`src/rtl/mdu_iter.sv`:
```
// Iterative RV64M multiply/divide unit: radix-2 shift-add multiply and restoring divide,
// one bit per cycle over 64 cycles, with divide-by-zero and signed overflow resolved at issue.
module mdu_iter (
  input  logic        clk,
  input  logic        rst,
  input  logic        start,
  input  logic [3:0]  op,
  input  logic [63:0] a,
  input  logic [63:0] b,
  output logic        busy,
  output logic        done,
  output logic [63:0] result
);

  typedef enum logic [1:0] {IDLE, CALC, DONE} state_t;

  state_t        state_q, state_d;
  logic [6:0]    cnt_q, cnt_d;
  logic [3:0]    op_q, op_d;
  logic [63:0]   opnd_q, opnd_d;
  logic [127:0]  work_q, work_d;
  logic          negq_q, negq_d;
  logic          negr_q, negr_d;
  logic [63:0]   result_q, result_d;

  // W variants keep only the low word, sign-extended; W forms of MULH* are defined as zero.
  function automatic logic [63:0] w_adjust(input logic [3:0] o, input logic [63:0] x);
    logic [63:0] y;
    y = x;
    if (o[3]) begin
      if (!o[2] && (o[1:0] != 2'b00)) y = 64'd0;
      else                            y = {{32{x[31]}}, x[31:0]};
    end
    return y;
  endfunction

  function automatic logic [63:0] finish_res(input logic [3:0] o, input logic [127:0] w,
                                             input logic nq, input logic nr);
    logic [127:0] p;
    logic [63:0]  q, r, x;
    p = nq ? -w : w;
    q = nq ? -w[63:0] : w[63:0];
    r = nr ? -w[127:64] : w[127:64];
    if (o[2])                 x = o[1] ? r : q;
    else if (o[1:0] == 2'b00) x = p[63:0];
    else                      x = p[127:64];
    return w_adjust(o, x);
  endfunction

  logic [2:0]  f3;
  logic        is_w, is_div, sext_w;
  logic        a_signed, b_signed, a_neg, b_neg;
  logic [63:0] a_prep, b_prep, a_mag, b_mag;
  logic        div_zero, div_ovf, special;
  logic [63:0] spec_raw;

  always_comb begin
    f3       = op[2:0];
    is_w     = op[3];
    is_div   = op[2];
    sext_w   = (f3 == 3'b000) || (f3 == 3'b100) || (f3 == 3'b110);
    a_prep   = a;
    b_prep   = b;
    if (is_w) begin
      a_prep = sext_w ? {{32{a[31]}}, a[31:0]} : {32'd0, a[31:0]};
      b_prep = sext_w ? {{32{b[31]}}, b[31:0]} : {32'd0, b[31:0]};
    end
    a_signed = (f3 == 3'b000) || (f3 == 3'b001) || (f3 == 3'b010) ||
               (f3 == 3'b100) || (f3 == 3'b110);
    b_signed = (f3 == 3'b000) || (f3 == 3'b001) || (f3 == 3'b100) || (f3 == 3'b110);
    a_neg    = a_signed && a_prep[63];
    b_neg    = b_signed && b_prep[63];
    a_mag    = a_neg ? -a_prep : a_prep;
    b_mag    = b_neg ? -b_prep : b_prep;
    div_zero = is_div && (b_prep == 64'd0);
    div_ovf  = is_div && !is_w && !f3[0] &&
               (a_prep == 64'h8000_0000_0000_0000) && (b_prep == 64'hFFFF_FFFF_FFFF_FFFF);
    special  = div_zero || div_ovf;
    if (div_zero) spec_raw = f3[1] ? a_prep : 64'hFFFF_FFFF_FFFF_FFFF;
    else          spec_raw = f3[1] ? 64'd0 : a_prep;
  end

  // One iteration of each datapath; only the one matching op_q is used.
  logic [64:0]  mul_sum;
  logic [127:0] mul_next;
  logic [64:0]  div_top, div_diff;
  logic         div_ge;
  logic [127:0] div_next;

  always_comb begin
    mul_sum  = {1'b0, work_q[127:64]} + (work_q[0] ? {1'b0, opnd_q} : 65'd0);
    mul_next = {mul_sum, work_q[63:1]};
    div_top  = work_q[127:63];
    div_ge   = (div_top >= {1'b0, opnd_q});
    div_diff = div_top - {1'b0, opnd_q};
    div_next = {(div_ge ? div_diff[63:0] : div_top[63:0]), work_q[62:0], div_ge};
  end

  always_comb begin
    state_d  = state_q;
    cnt_d    = cnt_q;
    op_d     = op_q;
    opnd_d   = opnd_q;
    work_d   = work_q;
    negq_d   = negq_q;
    negr_d   = negr_q;
    result_d = result_q;
    busy     = 1'b0;
    case (state_q)
      IDLE: begin
        if (start) begin
          op_d   = op;
          negq_d = a_neg ^ b_neg;
          negr_d = a_neg;
          cnt_d  = 7'd0;
          if (is_div) begin
            opnd_d = b_mag;
            work_d = {64'd0, a_mag};
          end else begin
            opnd_d = a_mag;
            work_d = {64'd0, b_mag};
          end
          if (special) begin
            result_d = w_adjust(op, spec_raw);
            state_d  = DONE;
          end else begin
            busy    = 1'b1;
            state_d = CALC;
          end
        end
      end
      CALC: begin
        busy   = 1'b1;
        work_d = op_q[2] ? div_next : mul_next;
        cnt_d  = cnt_q + 7'd1;
        if (cnt_q == 7'd63) begin
          cnt_d    = 7'd0;
          result_d = finish_res(op_q, work_d, negq_q, negr_q);
          state_d  = DONE;
        end
      end
      DONE:    state_d = IDLE;
      default: state_d = IDLE;
    endcase
  end

  always_ff @(posedge clk or posedge rst) begin
    if (rst) begin
      state_q  <= IDLE;
      cnt_q    <= 7'd0;
      op_q     <= 4'd0;
      opnd_q   <= 64'd0;
      work_q   <= 128'd0;
      negq_q   <= 1'b0;
      negr_q   <= 1'b0;
      result_q <= 64'd0;
    end else begin
      state_q  <= state_d;
      cnt_q    <= cnt_d;
      op_q     <= op_d;
      opnd_q   <= opnd_d;
      work_q   <= work_d;
      negq_q   <= negq_d;
      negr_q   <= negr_d;
      result_q <= result_d;
    end
  end

  assign done   = (state_q == DONE);
  assign result = result_q;

endmodule

```
`config.mk`:
```
export PLATFORM = ihp-sg13g2
export DESIGN_NAME = mdu_iter
export DESIGN_NICKNAME = d
export VERILOG_FILES = /design/src/rtl/mdu_iter.sv
export SDC_FILE = /design/constraint.sdc
export NUM_CORES = 2
export LEC_CHECK = 0
export BUFFER_PORTS_ARGS = -buffer_cell sg13g2_buf_2
export CORE_UTILIZATION = 50
export CTS_BUF_LIST = sg13g2_buf_2 sg13g2_buf_4 sg13g2_buf_8
export DETAILED_ROUTE_END_ITERATION = 6
export GPL_TIMING_DRIVEN = 0
export PLACE_DENSITY = 0.67
export SLEW_MARGIN = 20
export SYNTH_ARGS = -nofsm -noshare
export SYNTH_HDL_FRONTEND = slang
export SYNTH_SLANG_ARGS = --single-unit
```
`constraint.sdc`:
```
create_clock -name clk -period 6.85 [get_ports clk]
set_input_delay 0 -clock clk [delete_from_list [all_inputs] [get_ports clk]]
set_output_delay 0 -clock clk [all_outputs]
set_load 0.01 [all_outputs]
```
==> qor.tcl <==
set qor(wl_metal4_mm) 53.4
set qor(placed_cells_incl_taps) 7117
set qor(post-route-period-util_pct) 102
set qor(critPathMaxStageDelay_ps) 290
set qor(timing.max_slew.rel_slack_pct) 52.0
set qor(dr_wl_metal3_mm) 130
set qor(die-width_um) 421
set qor(hold_slack_ps) 64.4
set qor(critical_path_type) {reg -> reg}
set qor(postLayoutCellArea_mm2) 0.0807
set qor(grt_antenna_before_repair) 2
set qor(largest_fanout_on_the_critical_path) 8
set qor(timing_hold_violations_final) 0
set qor(area_post_placement_mm2) 0.0792
set qor(critPathRequiredTime_ps) 7070
set qor(maxClockFrequency_mhz) 143
set qor(number_of_cts_inserted_buffers) 46
set qor(drc) 0
set qor(cts_tree) {done}
set qor(final_max_slew_viol_count) 0
set qor(powerDensity_mw_per_mm2) 253
set qor(critical-path-slowest-cell) {mux2_2}
set qor(global_route.overflow_total) 0
set qor(detail_route.wirelength_mm) 303
set qor(drtPass1Iterations) 6
set qor(hold_class) {in -> reg}
set qor(global_route.usage.total_pct) 21.4
set qor(timing.final.ws_setup_ps) -136
set qor(dp_hpwl_mm) 259
set qor(ys_top_cells_by_area) {dfrbpq_1, o21ai_1, nand2_1}
set qor(floorplan.initialDensity_pct) 50.7
set qor(synth_ff_type) {dfrbpq_1}
set qor(clockRootBuffer) {buf_8}
set qor(fanout_violations) 0
set qor(max-clock-path-buffers) 3
set qor(power_leakage_nw) 4470
set qor(yosysTopAreaCellShare_pct) 17.8
set qor(synth_area_mm2) 0.0747
set qor(sink_count_of_the_clock_tree) 271
set qor(top_signal_layer_used) {Metal5}
set qor(drt-vias-per-instance) 7.53
set qor(taps) 0
set qor(route.vias.total) 54100
set qor(worstSetupEndpointType) {flop}
set qor(start_kind) {flop}
set qor(synth_nets) 6658
set qor(detail_route.wirelength.metal2_mm) 111
set qor(total_of_flip_flops_plus_latches_after_synthesis) 271
set qor(layout-area-overhead-vs-synth_pct) 8.11
set qor(p_comb_share_pct) 78.0
set qor(synth.yosys.warnings) 1
set qor(core_area_mm2) 0.147
set qor(cts_setup_buffers) 0
set qor(average_wire_per_standard_cell_um) 42.2
set qor(post_synthesis_cell_type_with_the_largest_combined_area) {dfrbpq_1}
set qor(antenna_left) 0
set qor(final_non_filler_cells) 7187
set qor(final_nets) 7310
set qor(yosys.cell_types.count) 42
set qor(worst-endpoint-arrival_ps) 7200
set qor(floorplan.die.height_um) 421
set qor(crit_buf_inv) 31
set qor(cts.htree.levels) 3
set qor(clkTransAtPathRegs_ps) 40
set qor(failed_checks) {negative setup slack}
set qor(grt_pass1_vias) 49200
set qor(path_delay_family) {buffers and inverters}
set qor(skew_ps) 36.1
set qor(worst_slew_pin_slew_ps) 1200
set qor(place.port_buffers) 109
set qor(post-route-min-period_ps) 6990
set qor(globalplace.congestion) 0.658
set qor(source_to_sink_clock_delay_at_the_later_pin_of_the_worst_skew_pair_ps) 350
set qor(setup_repair_after_global_routing_missed_its_margin) {no}
set qor(clock_power_share_pct) 5.2
set qor(grt_max_degree) 9
set qor(critical_path.most_common_cell) {buf_2}
set qor(max_cap_violations) 0
set qor(result_of_the_run) {complete, but fails checks}
set qor(drt_iter0_markers) 7001
set qor(cell_internal_pwr_mw) 9.43
set qor(final_util_pct) 54.8
set qor(switchingPower_mw) 11.0
set qor(netSwitchingFraction_pct) 53.8
set qor(fp-row-count) 101
set qor(top_ports) 201
set qor(syn_avg_cell_area_um2) 11.4
set qor(ir_worst_vdd_v) 0.0111
set qor(setup_viol) 8
set qor(share_seq_of_total_power_pct) 16.8
set qor(grt_first_pass_wirelength_mm) 417
set qor(drive_gt1_share_pct) 9.68
set qor(dp_worst_setup_slack_ps) -2480
set qor(synthesis.instances) 6523
set qor(die_outline_area_mm2) 0.178
set qor(antenna_cells) 0
set qor(post_synthesis_sequential_area_ratio_pct) 17.8
## cells in the mapped netlist (157+ instances only)
| cell | number |
|---|---|
| a21oi_1 | 456 |
| xnor2_1 | 278 |
| nor2b_1 | 163 |
| nor2_1 | 533 |
| nand2_1 | 758 |
| dfrbpq_1 | 271 |
| a22oi_1 | 280 |
| xor2_1 | 169 |
| a221oi_1 | 157 |
| buf_1 | 544 |
| buf_2 | 210 |
| inv_1 | 231 |
| nand3_1 | 178 |
| o21ai_1 | 835 |
| nor3_1 | 183 |
## layer usage
metal	vias to the layer above	track usage [%]
Metal5	-	1.60
Metal1	23800	-
Metal3	4750	33.5
Metal4	498	6.67
Metal2	25100	45.1
## path summary, 6_finish.rpt
| path | end | depth (start not counted) | slack, ps | startpoint |
|---|---|---|---|---|
| min in group asynchronous | work_q[26] | 4 | 500 | rst |
| max | result[20] | 35 | -140 | op_q[2] |
| max reg2reg | result[20] | 35 | -140 | op_q[2] |
| min | result[6] | 5 | 60 | a[6] |
| max in group asynchronous | opnd_q[7] | 9 | 5090 | rst |
| min reg2reg | cnt_q[6] | 1 | 280 | cnt_q[6] |
## worst reg2reg max path, delay by kind of cell (launching register included)
family / cells / stage delay (ps)
compound gates: 2 / 220
buf+inv: 31 / 5950
flops: 1 / 180
mux: 2 / 500
## per-stage QoR
| stage | power [mW] | TNS, ps |
|---|---|---|
| after floorplan | 13.4 | 0 |
| after global placement | 17.9 | -67550 |
| after CTS | 19.7 | 0 |
| after detailed placement | 18.5 | -132540 |
| final | 20.4 | -366 |
| after global routing | 21.3 | 0 |
## cell families after synthesis
logic type | count (synthesis) | share of synthesized area, %
AO/OA/AOI/OAI | 1861 | 25.1
XOR/XNOR | 447 | 8.69
buffers and inverters | 1200 | 14.4
flip-flops | 271 | 17.8
multiplexers | 139 | 3.38
AND/OR/NAND/NOR | 2605 | 30.7
## area by class of cell
type	instances	area [um2]
Buffer	962	9450
Clock buffer	51	1200
Clock inverter	9	65.3
Fill cell	9092	66600
Inverter	238	1310
Multi-Input combinational cell	5052	50700
Sequential cell	271	13300
Timing Repair Buffer	604	4770
## cells in the final DEF (no fill, tap or decap), types with 138 or more instances in the layout
cell / Yosys / routed
mux2_1: 139 / 138
nand2b_1: 141 / 141
buf_2: 210 / 343
o21ai_1: 835 / 835
a22oi_1: 280 / 280
inv_1: 231 / 235
nor3_1: 183 / 182
nor2b_1: 163 / 163
xnor2_1: 278 / 278
a221oi_1: 157 / 157
buf_4: 149 / 156
nand3_1: 178 / 178
dfrbpq_1: 271 / 271
buf_1: 544 / 998
nand2_1: 758 / 758
a21oi_1: 456 / 456
xor2_1: 169 / 169
nor2_1: 533 / 533
and2_1: 138 / 138
## registers in the layout, indices dropped and copies added (netlist names)
name	count
work_q	128
opnd_q	64
result	64
cnt_q	7
op_q	4
state_q	2
negq_q	1
negr_q	1
## power groups by stage
stage	Combinational [mW]	Sequential, mW	Clock [mW]
CTS	15.2	3.42	1.05
finish	15.9	3.43	1.07
detailed placement	15.1	3.44	0
floorplan	9.88	3.47	0
global placement	14.4	3.49	0
global route	16.7	3.46	1.12
## repair_timing
| item | CTS | global route |
|---|---|---|
| hold buffers | 10 | 0 |
| pin swaps | 1 | 1 |
| gates resized for setup | 31 | 10 |
| setup endpoints to repair | 114 | 45 |
| hold endpoints to repair | 11 | 0 |
(Power assumes the default switching activity.)
